$ cat src/rtl/apb4_pkg.sv
// Shared APB4 definitions: transfer FSM state encoding and PPROT bit constants.
package apb4_pkg;

    // Encoding puts PSEL in bit 0 and PENABLE in bit 1 so both decode straight from flops.
    typedef enum logic [1:0] {
        IDLE   = 2'b00,
        SETUP  = 2'b01,
        ACCESS = 2'b11
    } apb_state_e;

    localparam logic [2:0] PPROT_PRIVILEGED  = 3'b001;
    localparam logic [2:0] PPROT_NONSECURE   = 3'b010;
    localparam logic [2:0] PPROT_INSTRUCTION = 3'b100;

endpackage

$ cat src/rtl/apb4_initiator.sv
// APB4 master: turns a valid/ready command into SETUP/ACCESS transfers and
// returns a one-cycle response, with an optional wait-state timeout.
module apb4_initiator
    import apb4_pkg::*;
#(
    parameter int PADDR_SIZE = 16,
    parameter int PDATA_SIZE = 32,
    parameter int TIMEOUT    = 0
) (
    input  logic                    PCLK,
    input  logic                    PRESET,
    input  logic                    cmd_valid,
    output logic                    cmd_ready,
    input  logic                    cmd_write,
    input  logic [PADDR_SIZE-1:0]   cmd_addr,
    input  logic [PDATA_SIZE-1:0]   cmd_wdata,
    input  logic [PDATA_SIZE/8-1:0] cmd_strb,
    input  logic [2:0]              cmd_prot,
    output logic                    rsp_valid,
    output logic [PDATA_SIZE-1:0]   rsp_rdata,
    output logic                    rsp_err,
    output logic                    rsp_timeout,
    output logic                    PSEL,
    output logic                    PENABLE,
    output logic                    PWRITE,
    output logic [PADDR_SIZE-1:0]   PADDR,
    output logic [PDATA_SIZE-1:0]   PWDATA,
    output logic [PDATA_SIZE/8-1:0] PSTRB,
    output logic [2:0]              PPROT,
    input  logic [PDATA_SIZE-1:0]   PRDATA,
    input  logic                    PREADY,
    input  logic                    PSLVERR
);

    apb_state_e                r_state;
    apb_state_e                w_next;
    logic                      w_accept;
    logic                      w_done;
    logic                      w_timeout_hit;
    logic                      r_pwrite;
    logic [PADDR_SIZE-1:0]     r_paddr;
    logic [PDATA_SIZE-1:0]     r_pwdata;
    logic [PDATA_SIZE/8-1:0]   r_pstrb;
    logic [2:0]                r_pprot;
    logic                      r_rsp_valid;
    logic [PDATA_SIZE-1:0]     r_rsp_rdata;
    logic                      r_rsp_err;
    logic                      r_rsp_timeout;

    assign w_accept = cmd_valid && cmd_ready;
    assign w_done   = (r_state == ACCESS) && PREADY;

    always_ff @(posedge PCLK or posedge PRESET) begin
        if (PRESET) r_state <= IDLE;
        else        r_state <= w_next;
    end

    always_comb begin
        w_next = r_state;
        unique case (r_state)
            IDLE:    if (w_accept) w_next = SETUP;
            SETUP:   w_next = ACCESS;
            ACCESS: begin
                if (PREADY)             w_next = w_accept ? SETUP : IDLE;
                else if (w_timeout_hit) w_next = IDLE;
            end
            default: w_next = IDLE;
        endcase
    end

    always_comb begin
        PSEL      = r_state[0];
        PENABLE   = r_state[1];
        cmd_ready = !PRESET && ((r_state == IDLE) || w_done);
    end

    // Write data is held across reads; strobes are meaningless for reads and forced low.
    always_ff @(posedge PCLK or posedge PRESET) begin
        if (PRESET) begin
            r_pwrite <= 1'b0;
            r_paddr  <= '0;
            r_pwdata <= '0;
            r_pstrb  <= '0;
            r_pprot  <= '0;
        end else if (w_accept) begin
            r_pwrite <= cmd_write;
            r_paddr  <= cmd_addr;
            r_pprot  <= cmd_prot;
            if (cmd_write) begin
                r_pwdata <= cmd_wdata;
                r_pstrb  <= cmd_strb;
            end else begin
                r_pstrb  <= '0;
            end
        end
    end

    always_ff @(posedge PCLK or posedge PRESET) begin
        if (PRESET) begin
            r_rsp_valid   <= 1'b0;
            r_rsp_rdata   <= '0;
            r_rsp_err     <= 1'b0;
            r_rsp_timeout <= 1'b0;
        end else begin
            r_rsp_valid   <= w_done || w_timeout_hit;
            r_rsp_rdata   <= (w_done && !r_pwrite) ? PRDATA : '0;
            r_rsp_err     <= w_done ? PSLVERR : w_timeout_hit;
            r_rsp_timeout <= w_timeout_hit;
        end
    end

    // Counter holds the current ACCESS cycle number; it stops at TIMEOUT rather than wrapping.
    if (TIMEOUT > 0) begin : g_timeout
        localparam int              CNT_W   = $clog2(TIMEOUT + 1);
        localparam logic [CNT_W-1:0] CNT_MAX = CNT_W'(TIMEOUT);
        logic [CNT_W-1:0] r_wait_cnt;

        always_ff @(posedge PCLK or posedge PRESET) begin
            if (PRESET)
                r_wait_cnt <= '0;
            else if (r_state == SETUP)
                r_wait_cnt <= CNT_W'(1);
            else if ((r_state == ACCESS) && !PREADY && (r_wait_cnt != CNT_MAX))
                r_wait_cnt <= r_wait_cnt + CNT_W'(1);
        end

        assign w_timeout_hit = (r_state == ACCESS) && !PREADY && (r_wait_cnt == CNT_MAX);
    end else begin : g_no_timeout
        assign w_timeout_hit = 1'b0;
    end

    assign PWRITE      = r_pwrite;
    assign PADDR       = r_paddr;
    assign PWDATA      = r_pwdata;
    assign PSTRB       = r_pstrb;
    assign PPROT       = r_pprot;
    assign rsp_valid   = r_rsp_valid;
    assign rsp_rdata   = r_rsp_rdata;
    assign rsp_err     = r_rsp_err;
    assign rsp_timeout = r_rsp_timeout;

endmodule

$ cat config.mk
export PLATFORM = ihp-sg13g2
export DESIGN_NAME = apb4_initiator
export DESIGN_NICKNAME = d
export VERILOG_FILES = /design/src/rtl/apb4_pkg.sv /design/src/rtl/apb4_initiator.sv
export SDC_FILE = /design/constraint.sdc
export NUM_CORES = 1
export LEC_CHECK = 0
export ABC_AREA = 1
export BUFFER_PORTS_ARGS = -buffer_cell sg13g2_buf_4
export CAP_MARGIN = 20
export CORE_MARGIN = 24
export CORE_UTILIZATION = 35
export CTS_CLUSTER_SIZE = 5
export DETAILED_ROUTE_END_ITERATION = 8
export HOLD_SLACK_MARGIN = 0.05
export SYNTH_ARGS = -nofsm -noshare
export SYNTH_HDL_FRONTEND = slang
export SYNTH_SLANG_ARGS = --single-unit
$ cat constraint.sdc
create_clock -name PCLK -period 7.1 [get_ports PCLK]
set_input_delay 1.775 -clock PCLK [delete_from_list [all_inputs] [get_ports PCLK]]
set_output_delay 1.775 -clock PCLK [all_outputs]
set_load 0.02 [all_outputs]
* Word-level counts from Yosys, hierarchy flattened
Cells that the tools add are included.
** Word-level totals
- Flip-flop bits (word level) :: 92
- Bits of input ports :: 93
- Output and inout bits :: 94
** Operators by class
- Equality and inequality tests :: 4
- Multiplexer cells :: 7
- Reduce and logical (&&, ||, !) cells :: 10
** Operator list (count)
- $mux 32 :: 1
- $pmux 2 s3 :: 1
- $logic_and 1x1->1 :: 4
- $mux 2 :: 2
- $mux 4 :: 1
- $ne 2x2->1 const B :: 2
- $reduce_and 2->1 :: 2
- $eq 2x1->1 const B :: 1
- $eq 2x2->1 const B :: 1
- $logic_not 1->1 :: 2
- $logic_not 2->1 :: 1
- $mux 1 :: 2
- $logic_or 1x1->1 :: 1

* Longest topological paths before layout
Gate-level depths: netlist (run 1).
- Word-level depth :: 8
- Gate-level depth with buffers :: 8
- Gate-level depth less buffers :: 7

* Worst setup path after synthesis (run 1)
OpenSTA, ideal clock, no wires.
- Path kind :: input-to-output
- Start :: input port PRESET
- End :: output port cmd_ready
- Data arrival time :: 3.681 ns
- Required time :: 5.325 ns
- Setup slack :: 1.644 ns
- Stages on the path :: 4
- Cell sequence :: inv_1 nand2_1 nor2_2 buf_2
** Between the ends
- Longest elaborated chain between the ends :: 2
** RTL lines
- start: declaration :: RTL line apb4_initiator.sv:11 : input logic PRESET,
- $logic_not 1->1 (no source line)
- $logic_and 1x1->1 :: RTL line apb4_initiator.sv:74 : cmd_ready = !PRESET && ((r_state == IDLE) || w_done);
- end: declaration :: RTL line apb4_initiator.sv:13 : output logic cmd_ready,
No other way between the ends.

* Final worst setup path (run 1)
Same ends and word-level chain as after synthesis.

==> results of run 1 <==
-- flip-flops by register name, summed over array words and instances, names as in the netlist --
register and flops:
PADDR 16, PPROT 3, PSTRB 4, PWDATA 32, PWRITE 1, r_state 2
rsp_err 1, rsp_rdata 32, rsp_valid 1
-- layout make-up --
| cell class | count | area, um2 | area share, % |
|---|---|---|---|
| sequential | 92 | 4510 | 46.6 |
| tie | 1 | 7.26 | 0.0751 |
| clock buffer | 17 | 392 | 4.05 |
| multi-input combinational | 193 | 1630 | 16.9 |
| timing repair buffer | 227 | 2990 | 30.9 |
| clock inverter | 4 | 21.8 | 0.225 |
| inverter | 21 | 116 | 1.20 |
-- kinds of logic (layout without fill, tap and decap cells) --
family                 count (synthesis)  in the layout  synth area share [%]
AO/OA/AOI/OAI                         25             25                  3.50
buffers and inverters                 46            269                  5.04
flip-flops                            92             92                  69.6
other                                  1              1                 0.112
AND/OR/NAND/NOR                      168            168                  21.7
-- per-layer routing --
layer	global-route usage, %	vias to the layer above	share of wire, %
Metal3	10.7	13	45
Metal4	0	0	0.22
Metal1	-	1588	-
Metal5	0	-	0
Metal2	16.2	1306	55
-- worst max-delay path by stage --
stage	slack, ns	cells past startpoint	endpoint	start
after global routing	2.86	5	cmd_ready	PRESET
after floorplan	1.64	4	cmd_ready	PRESET
after detailed placement	2.90	5	cmd_ready	PRESET
after CTS	2.90	5	cmd_ready	PRESET
after global placement	2.96	5	cmd_ready	PRESET
final	2.93	5	cmd_ready	PRESET
-- per-stage QoR --
step                setup slack [ns]  utilization, %  instances  hold slack (ns)
CTS                             2.90            53.8        555            0.296
floorplan                       1.64               -        332            0.326
global route                    2.86            53.8        555            0.307
finish                          2.93            53.8        555            0.292
global placement                2.96            51.5        534            0.283
detailed placement              2.90            51.5        534            0.285
-- tightest hold or removal path: cells and delay by family (launching register included) --
| family | cells | cell delay, ns |
|---|---|---|
| DFF | 1 | 0.18 |
| and+or+nand+nor | 1 | 0.04 |
| AOI/OAI and AO/OA | 1 | 0.04 |
-- power by group --
part	internal [mW]	switching [mW]
clock	0.172	0.130
combinational	0.236	0.245
sequential	0.931	0.0597
total	1.34	0.435
-- Yosys cell counts (all sizes together) --
library cell  count  area, um2
a21oi             2       18.1
and2              1       9.07
buf              25        210
dfrbpq           92       4510
inv              21        116
nand2            99        722
nand2b            1       9.07
nand4            33        359
nor2              2       18.1
nor2b            32        290
o21ai            23        209
tielo             1       7.26
==> impl_metrics.py, run 1 <==
metrics = {
    "clocking": {
        "post-cts-setup-buffers": 0,
        "postCtsHoldBufs": 0,
        "clk_latency_ns": 0.33,
        "h-tree-depth": 4,
        "cts.sinks": 92,
        "cts_buffers": 17,
        "ctsRootBufferMaster": "buf_4",
        "cts_tree": "done",
        "cts.path.max_buffers": 2,
        "cts_resized": 0,
        "clk_pin_slew_ns": 0.03,
    },
    "finish": {
        "layout_commonest_cell": "buf_4",
        "final_cell_mix": "buf_4, nand2_1, dfrbpq_1",
        "n_fill_cell": 981,
        "syn_to_final_growth_pct": 49.3,
        "diodes": 0,
        "design_area_mm2": 0.00967,
        "final_nets": 646,
        "drive_gt1_share_pct": 36.9,
    },
    "routing": {
        "wl_per_cell_um": 29.7,
        "via_count": 2907,
        "dr_wl_metal3_um": 7360,
        "metal2_length_um": 9080,
        "drt_iter0_drc": 124,
        "viasPerCell": 5.24,
        "drtAntennaViolNets": 0,
        "drc": 0,
        "drt_wl_total_um": 16500,
        "wl_metal4_um": 36,
        "dr.pass1.iters": 4,
    },
    "critical_path": {
        "critPathKind": "primary input to output port",
        "crit_family": "buffers and inverters",
        "max_stage_delay_ns": 0.18,
        "crit_top_cell": "buf_4",
        "r2r_cells": 10,
        "crit_path_top_delay_cell": "nor2_2",
        "reg2reg_from": "r_state[0]",
        "worstReg2RegEnd": "PADDR[1]",
        "cp-start-kind": "primary input",
        "cp.required_ns": 5.33,
        "worst_setup_path_end_kind": "output port",
        "crit_buf_inv": 3,
        "rrSetupSlack_ns": 5.59,
        "crit_fanout": 8,
        "crit_chain": "buf_4 -> inv_1 -> nand2_1 -> nor2_2 -> buf_4",
        "cp.arrival_ns": 2.40,
    },
    "yosys": {
        "synth_area_per_cell_um2": 19.5,
        "ys_seq_area_share_pct": 69.6,
        "ys_types": 17,
        "ys_warn_count": 1,
        "synth-seq-cells": 92,
        "postSynthCellCount": 332,
        "syn_nets": 425,
        "synth_area_mm2": 0.00648,
    },
    "grt": {
        "grt_start_max_net_pins": 17,
        "grt_pass1_vias": 3171,
        "grt_antenna_before_repair": 0,
        "globalRouteTotalUtil_pct": 6.58,
        "grt.overflow.total": 0,
        "grt_pass1_wl_um": 24000,
    },
    "floorplanning": {
        "num_rows": 35,
        "start_util_pct": 36.0,
        "taps": 0,
        "core_mm2": 0.0180,
        "die_x_um": 184,
        "dieArea_mm2": 0.0339,
        "die_y_um": 184,
        "ios": 187,
    },
    "pwr": {
        "ir_drop_v": 0.00276,
        "powerDensity_mw_per_mm2": 184,
        "leakagePower_nw": 598,
        "finalPower_mw": 1.77,
    },
    "sta": {
        "maxSlewHeadroom_pct": 86.0,
        "clock_skew_ns": 0.00304,
        "slew_violations": 0,
        "max_clock_freq_ghz": 0.240,
        "hold_viol": 0,
        "setup_viol": 0,
        "worstMarginPinSlew_ns": 0.352,
        "period_share_pct": 58.8,
        "drv_fanout": 1,
        "rsz0062_at_grt": "false",
        "post-route-min-period_ns": 4.17,
        "setup-tns-final_ns": 0,
    },
    "status": {
        "status": "finished, violations left",
        "violations": "fanout limit",
    },
    "flow_run": {
        "cap_viol_max_count": 0,
    },
    "worst_hold_path": {
        "min_path_type": "flip-flop to flip-flop",
        "hold_end": "PADDR[10]",
        "hold_path_depth": 2,
        "holdCritStartpoint": "PADDR[10]",
    },
    "placement": {
        "gp_congestion": 0.572,
        "postPlaceCellArea_mm2": 0.00926,
        "portBuffers": 185,
        "detailed_place_hpwl_um": 13700,
    },
}
Power figures use the tool's default switching activity.
==> run 2: changes to the inputs <==
ABC_AREA = 0   (was 1)
clock period = 4.25 ns   (was 7.1 ns; I/O delays follow)
==> impl_metrics.py, run 2 <==
metrics = {
    "clocking": {
        "postCtsHoldBufs": 0,
        "h-tree-depth": 4,
        "cts_resized": 0,
        "clk_pin_slew_ns": 0.04,
        "ctsRootBufferMaster": "buf_4",
        "post-cts-setup-buffers": 0,
        "cts_tree": "done",
        "clk_latency_ns": 0.33,
        "cts.sinks": 92,
        "cts.path.max_buffers": 2,
        "cts_buffers": 17,
    },
    "yosys": {
        "ys_warn_count": 1,
        "yosys-top-cells-count": "dfrbpq_1, mux2_1, and2_1",
        "synth_area_per_cell_um2": 28.8,
        "ys_types": 19,
        "synth_area_mm2": 0.00610,
        "ys_seq_area_share_pct": 73.8,
        "postSynthCellCount": 212,
        "yosysMostFrequentCell": "dfrbpq_1",
        "synth.top_cell.area_share_pct": 73.8,
        "synth-seq-cells": 92,
        "post-synth-top-area-cell": "dfrbpq_1",
        "ys.flop_type": "dfrbpq_1",
        "syn_nets": 305,
        "netlist_top_cells_area": "dfrbpq_1, mux2_1, and2_1",
    },
    "placement": {
        "gp_congestion": 0.583,
        "post-place-cells": 414,
        "detailed_place_hpwl_um": 12500,
        "portBuffers": 185,
    },
    "flow_run": {
        "cap_viol_max_count": 0,
    },
    "sta": {
        "rsz0062_at_grt": "false",
        "slew_violations": 0,
        "whs_ns": 0.291,
        "setup-tns-final_ns": 0,
        "setup_viol": 0,
        "hold_viol": 0,
        "post-route-min-period_ns": 2.68,
        "maxSlewHeadroom_pct": 90.5,
        "clock_skew_ns": 0.00402,
        "period_share_pct": 63.1,
        "worstMarginPinSlew_ns": 0.238,
        "drv_fanout": 1,
        "max_clock_freq_ghz": 0.373,
    },
    "grt": {
        "grt_start_max_net_pins": 17,
        "grt.overflow.total": 0,
        "grt_pass1_wl_um": 21300,
        "globalRouteTotalUtil_pct": 6.19,
        "grt_antenna_before_repair": 0,
        "grt_pass1_vias": 2597,
    },
    "floorplanning": {
        "core_mm2": 0.0170,
        "die_x_um": 180,
        "die_y_um": 180,
        "taps": 0,
        "dieArea_mm2": 0.0324,
        "ios": 187,
        "num_rows": 34,
        "start_util_pct": 36.0,
    },
    "routing": {
        "via_count": 2194,
        "drt_iter0_drc": 108,
        "dr.pass1.iters": 4,
        "drtAntennaViolNets": 0,
        "drt_wl_total_um": 14700,
        "drc": 0,
        "wl_per_cell_um": 33.7,
        "viasPerCell": 5.04,
    },
    "critical_path": {
        "cp.arrival_ns": 1.62,
        "cp.required_ns": 3.19,
        "critPathKind": "primary input to output port",
        "rrSetupSlack_ns": 2.80,
        "reg2reg_from": "r_state[1]",
        "cp-start-kind": "primary input",
        "crit_fanout": 5,
        "worstReg2RegEnd": "PWDATA[1]",
        "worst_setup_path_end_kind": "output port",
        "r2r_cells": 5,
    },
    "finish": {
        "diodes": 0,
        "post-route-util_pct": 54.6,
        "drive_gt1_share_pct": 46.7,
        "final_cell_mix": "buf_4, dfrbpq_1, mux2_1",
        "layout_commonest_cell": "buf_4",
        "final_nets": 526,
        "final_cells": 435,
        "syn_to_final_growth_pct": 51.6,
    },
    "pwr": {
        "internal_power_mw": 2.33,
        "seq_power_share_pct": 56.1,
        "swShare_pct": 22.1,
        "powerDensity_mw_per_mm2": 323,
        "p_clk_share_pct": 16.6,
        "comb_power_share_pct": 27.3,
        "p_switching_mw": 0.661,
        "ir_drop_v": 0.00499,
        "leakagePower_nw": 572,
    },
    "worst_hold_path": {
        "hold_path_depth": 2,
        "holdCritStartpoint": "PSTRB[2]",
        "hold_end": "PSTRB[2]",
        "min_path_type": "flip-flop to flip-flop",
    },
    "status": {
        "violations": "fanout limit",
        "status": "finished, violations left",
    },
}
## run 2: cell count changes in the layout (fill, tap and decap cells not counted), moves of 3 or more
cell / previous run / this run
inv_1: 24 / 8
mux2_1: 0 / 51
and2_1: 1 / 33
o21ai_1: 23 / 3
a21o_1: 0 / 3
nor2b_1: 32 / 0
nand2_1: 98 / 6
buf_1: 42 / 27
nand4_1: 33 / 0
## run 2: final cells by class
type,count,area [um2]
tie,1,7.26
clock buffer,17,392
clock inverter,4,21.8
inverter,4,21.8
timing repair buffer,212,2880
sequential,92,4510
fill,868,7710
multi-input combinational,105,1420
## run 2: stage by stage
step / power [mW] / instance area, um2 / worst slack [ns]
CTS: 3.03 / 9260 / 1.57
floorplan: 2.05 / 6100 / 1.39
detailed placement: 2.53 / 8840 / 1.56
global route: 3.12 / 9260 / 1.50
finish: 2.99 / 9260 / 1.57
global placement: 2.53 / 8840 / 1.59
## run 2: power groups by stage
stage	registers, mW	clock network (mW)	logic, mW
after floorplan	1.84	0	0.213
after global placement	1.69	0	0.834
after detailed placement	1.69	0	0.839
after CTS	1.68	0.512	0.837
after global routing	1.70	0.544	0.871
final	1.68	0.496	0.815
## run 2: cell families (layout without fill, tap and decap cells)
logic type             Yosys count  after routing  share of synthesized area, %
DFF                             92             92                          73.8
muxes                           51             51                          15.2
and+or+nand+nor                 44             44                          6.39
buffers and inverters           14            237                          2.71
AOI/OAI and AO/OA               10             10                          1.78
other                            1              1                         0.119
## run 2: worst max path at each step
stage           start        end  slack [ns]
6_report       PREADY  cmd_ready        1.57
5_1_grt        PREADY  cmd_ready        1.50
4_1_cts        PREADY  cmd_ready        1.57
3_5_place_dp   PREADY  cmd_ready        1.56
3_3_place_gp   PREADY  cmd_ready        1.59
2_1_floorplan  PRESET   PADDR[0]        1.39
## run 2: metal layers
metal | wire [um] | up-vias | global-route usage (%)
Metal5 | 0 | - | 0
Metal2 | 7500 | 970 | 14.2
Metal1 | - | 1224 | -
Metal4 | 0 | 0 | 0
Metal3 | 7160 | 0 | 10.9
## run 2: worst max-delay path, stage by stage
cell	delay (ns)
buf_4	0.07
nand3_1	0.18
a21oi_1	0.16
buf_4	0.14
==> run 3: changes to the inputs <==
ABC_AREA = 1   (was 0)
PLACE_DENSITY = 0.66   (was unset)
clock period = 2.35 ns   (was 4.25 ns; I/O delays follow)
==> impl_metrics.py, run 3 (synthesized netlist as in run 1, its figures left out) <==
metrics = {
    "status": {
        "status": "finished, violations left",
        "violations": "fanout limit",
    },
    "sta": {
        "setup_viol": 0,
        "period_share_pct": 73.8,
        "clock_skew_ns": 0.00589,
        "setup-tns-final_ns": 0,
        "hold_viol": 0,
        "slew_violations": 0,
        "maxSlewHeadroom_pct": 90.1,
        "rsz0062_at_grt": "false",
        "max_clock_freq_ghz": 0.577,
        "drv_fanout": 1,
        "post-route-min-period_ns": 1.73,
        "worstMarginPinSlew_ns": 0.248,
    },
    "floorplanning": {
        "start_util_pct": 36.0,
        "taps": 0,
        "die_y_um": 184,
        "die_x_um": 184,
        "dieArea_mm2": 0.0339,
        "ios": 187,
        "num_rows": 35,
        "core_mm2": 0.0180,
    },
    "finish": {
        "post-route-util_pct": 53.8,
        "diodes": 0,
        "layout_commonest_cell": "buf_4",
        "syn_to_final_growth_pct": 49.4,
        "final_cell_mix": "buf_4, nand2_1, dfrbpq_1",
        "final_nets": 646,
        "drive_gt1_share_pct": 37.7,
    },
    "pwr": {
        "leakagePower_nw": 597,
        "swShare_pct": 24.4,
        "powerDensity_mw_per_mm2": 553,
        "p_switching_mw": 1.31,
        "p_clk_share_pct": 16.9,
        "ir_drop_v": 0.00918,
        "internal_power_mw": 4.05,
        "comb_power_share_pct": 27.2,
        "seq_power_share_pct": 55.9,
    },
    "critical_path": {
        "crit_fanout": 8,
        "critPathKind": "primary input to output port",
        "cp-start-kind": "primary input",
        "cp.arrival_ns": 1.15,
        "cp.required_ns": 1.76,
        "worst_setup_path_end_kind": "output port",
    },
    "clocking": {
        "clk_latency_ns": 0.33,
        "postCtsHoldBufs": 0,
        "h-tree-depth": 4,
        "clk_pin_slew_ns": 0.04,
        "cts.sinks": 92,
        "cts_buffers": 17,
        "cts_resized": 0,
        "post-cts-setup-buffers": 0,
        "ctsRootBufferMaster": "buf_4",
        "cts_tree": "done",
        "cts.path.max_buffers": 2,
    },
    "worst_hold_path": {
        "min_path_type": "flip-flop to flip-flop",
    },
    "routing": {
        "drt_iter0_drc": 120,
        "wl_per_cell_um": 29.5,
        "drc": 0,
        "drt_wl_total_um": 16400,
        "via_count": 2897,
        "viasPerCell": 5.22,
        "dr.pass1.iters": 4,
        "drtAntennaViolNets": 0,
    },
    "flow_run": {
        "cap_viol_max_count": 0,
    },
    "placement": {
        "detailed_place_hpwl_um": 13700,
        "portBuffers": 185,
        "gp_congestion": 0.574,
    },
    "grt": {
        "grt_pass1_vias": 3107,
        "grt_antenna_before_repair": 0,
        "grt_pass1_wl_um": 23900,
        "grt.overflow.total": 0,
        "globalRouteTotalUtil_pct": 6.61,
        "grt_start_max_net_pins": 17,
    },
}
run 3: worst paths after layout:
check	start	end	slack, ns	cells past startpoint
max in group asynchronous	PRESET	rsp_rdata[0]	1.07	5
min in group asynchronous	PRESET	r_state[1]	0.51	2
setup reg to reg	r_state[0]	PADDR[10]	1.09	8
hold reg to reg	PSTRB[0]	PSTRB[0]	0.29	2
setup / recovery	PRESET	cmd_ready	0.62	5
hold / removal	PSTRB[0]	PSTRB[0]	0.29	2
run 3: critical path, stage by stage:
cell and delay (ns):
buf_4 0.06, inv_2 0.07, nand2_1 0.08, nor2_2 0.17, buf_4 0.17
run 3: power by group through the flow:
| stage | registers [mW] | clock network, mW | logic, mW |
|---|---|---|---|
| 2_1_floorplan | 3.26 | 0 | 0.364 |
| 3_3_place_gp | 3.01 | 0 | 1.47 |
| 3_5_place_dp | 3.02 | 0 | 1.49 |
| 4_1_cts | 3.00 | 0.934 | 1.49 |
| 5_1_grt | 3.04 | 0.987 | 1.58 |
| 6_report | 2.99 | 0.903 | 1.46 |
run 3: per-stage QoR:
step / total power, mW / area [um2] / std cells / hold slack, ns / setup WS [ns]
global route: 5.61 / 9680 / 555 / 0.313 / 0.547
CTS: 5.42 / 9680 / 555 / 0.295 / 0.599
finish: 5.35 / 9680 / 555 / 0.294 / 0.616
detailed placement: 4.50 / 9260 / 534 / 0.283 / 0.598
floorplan: 3.62 / 6480 / 332 / 0.326 / 0.0116
global placement: 4.48 / 9260 / 534 / 0.281 / 0.631
run 3: final cells by class:
| class | instances | area, um2 |
|---|---|---|
| Clock buffer | 17 | 392 |
| Multi-Input combinational cell | 193 | 1630 |
| Timing Repair Buffer | 227 | 3000 |
| Tie cell | 1 | 7.26 |
| Inverter | 21 | 118 |
| Sequential cell | 92 | 4510 |
| Clock inverter | 4 | 21.8 |
| Fill cell | 982 | 8300 |
run 3: per-layer routing:
layer | global-route usage [%] | vias up | wire length (um)
Metal5 | 0 | - | 10
Metal4 | 0 | 3 | 65
Metal3 | 10.7 | 13 | 7260
Metal2 | 16.4 | 1301 | 9040
Metal1 | - | 1580 | -
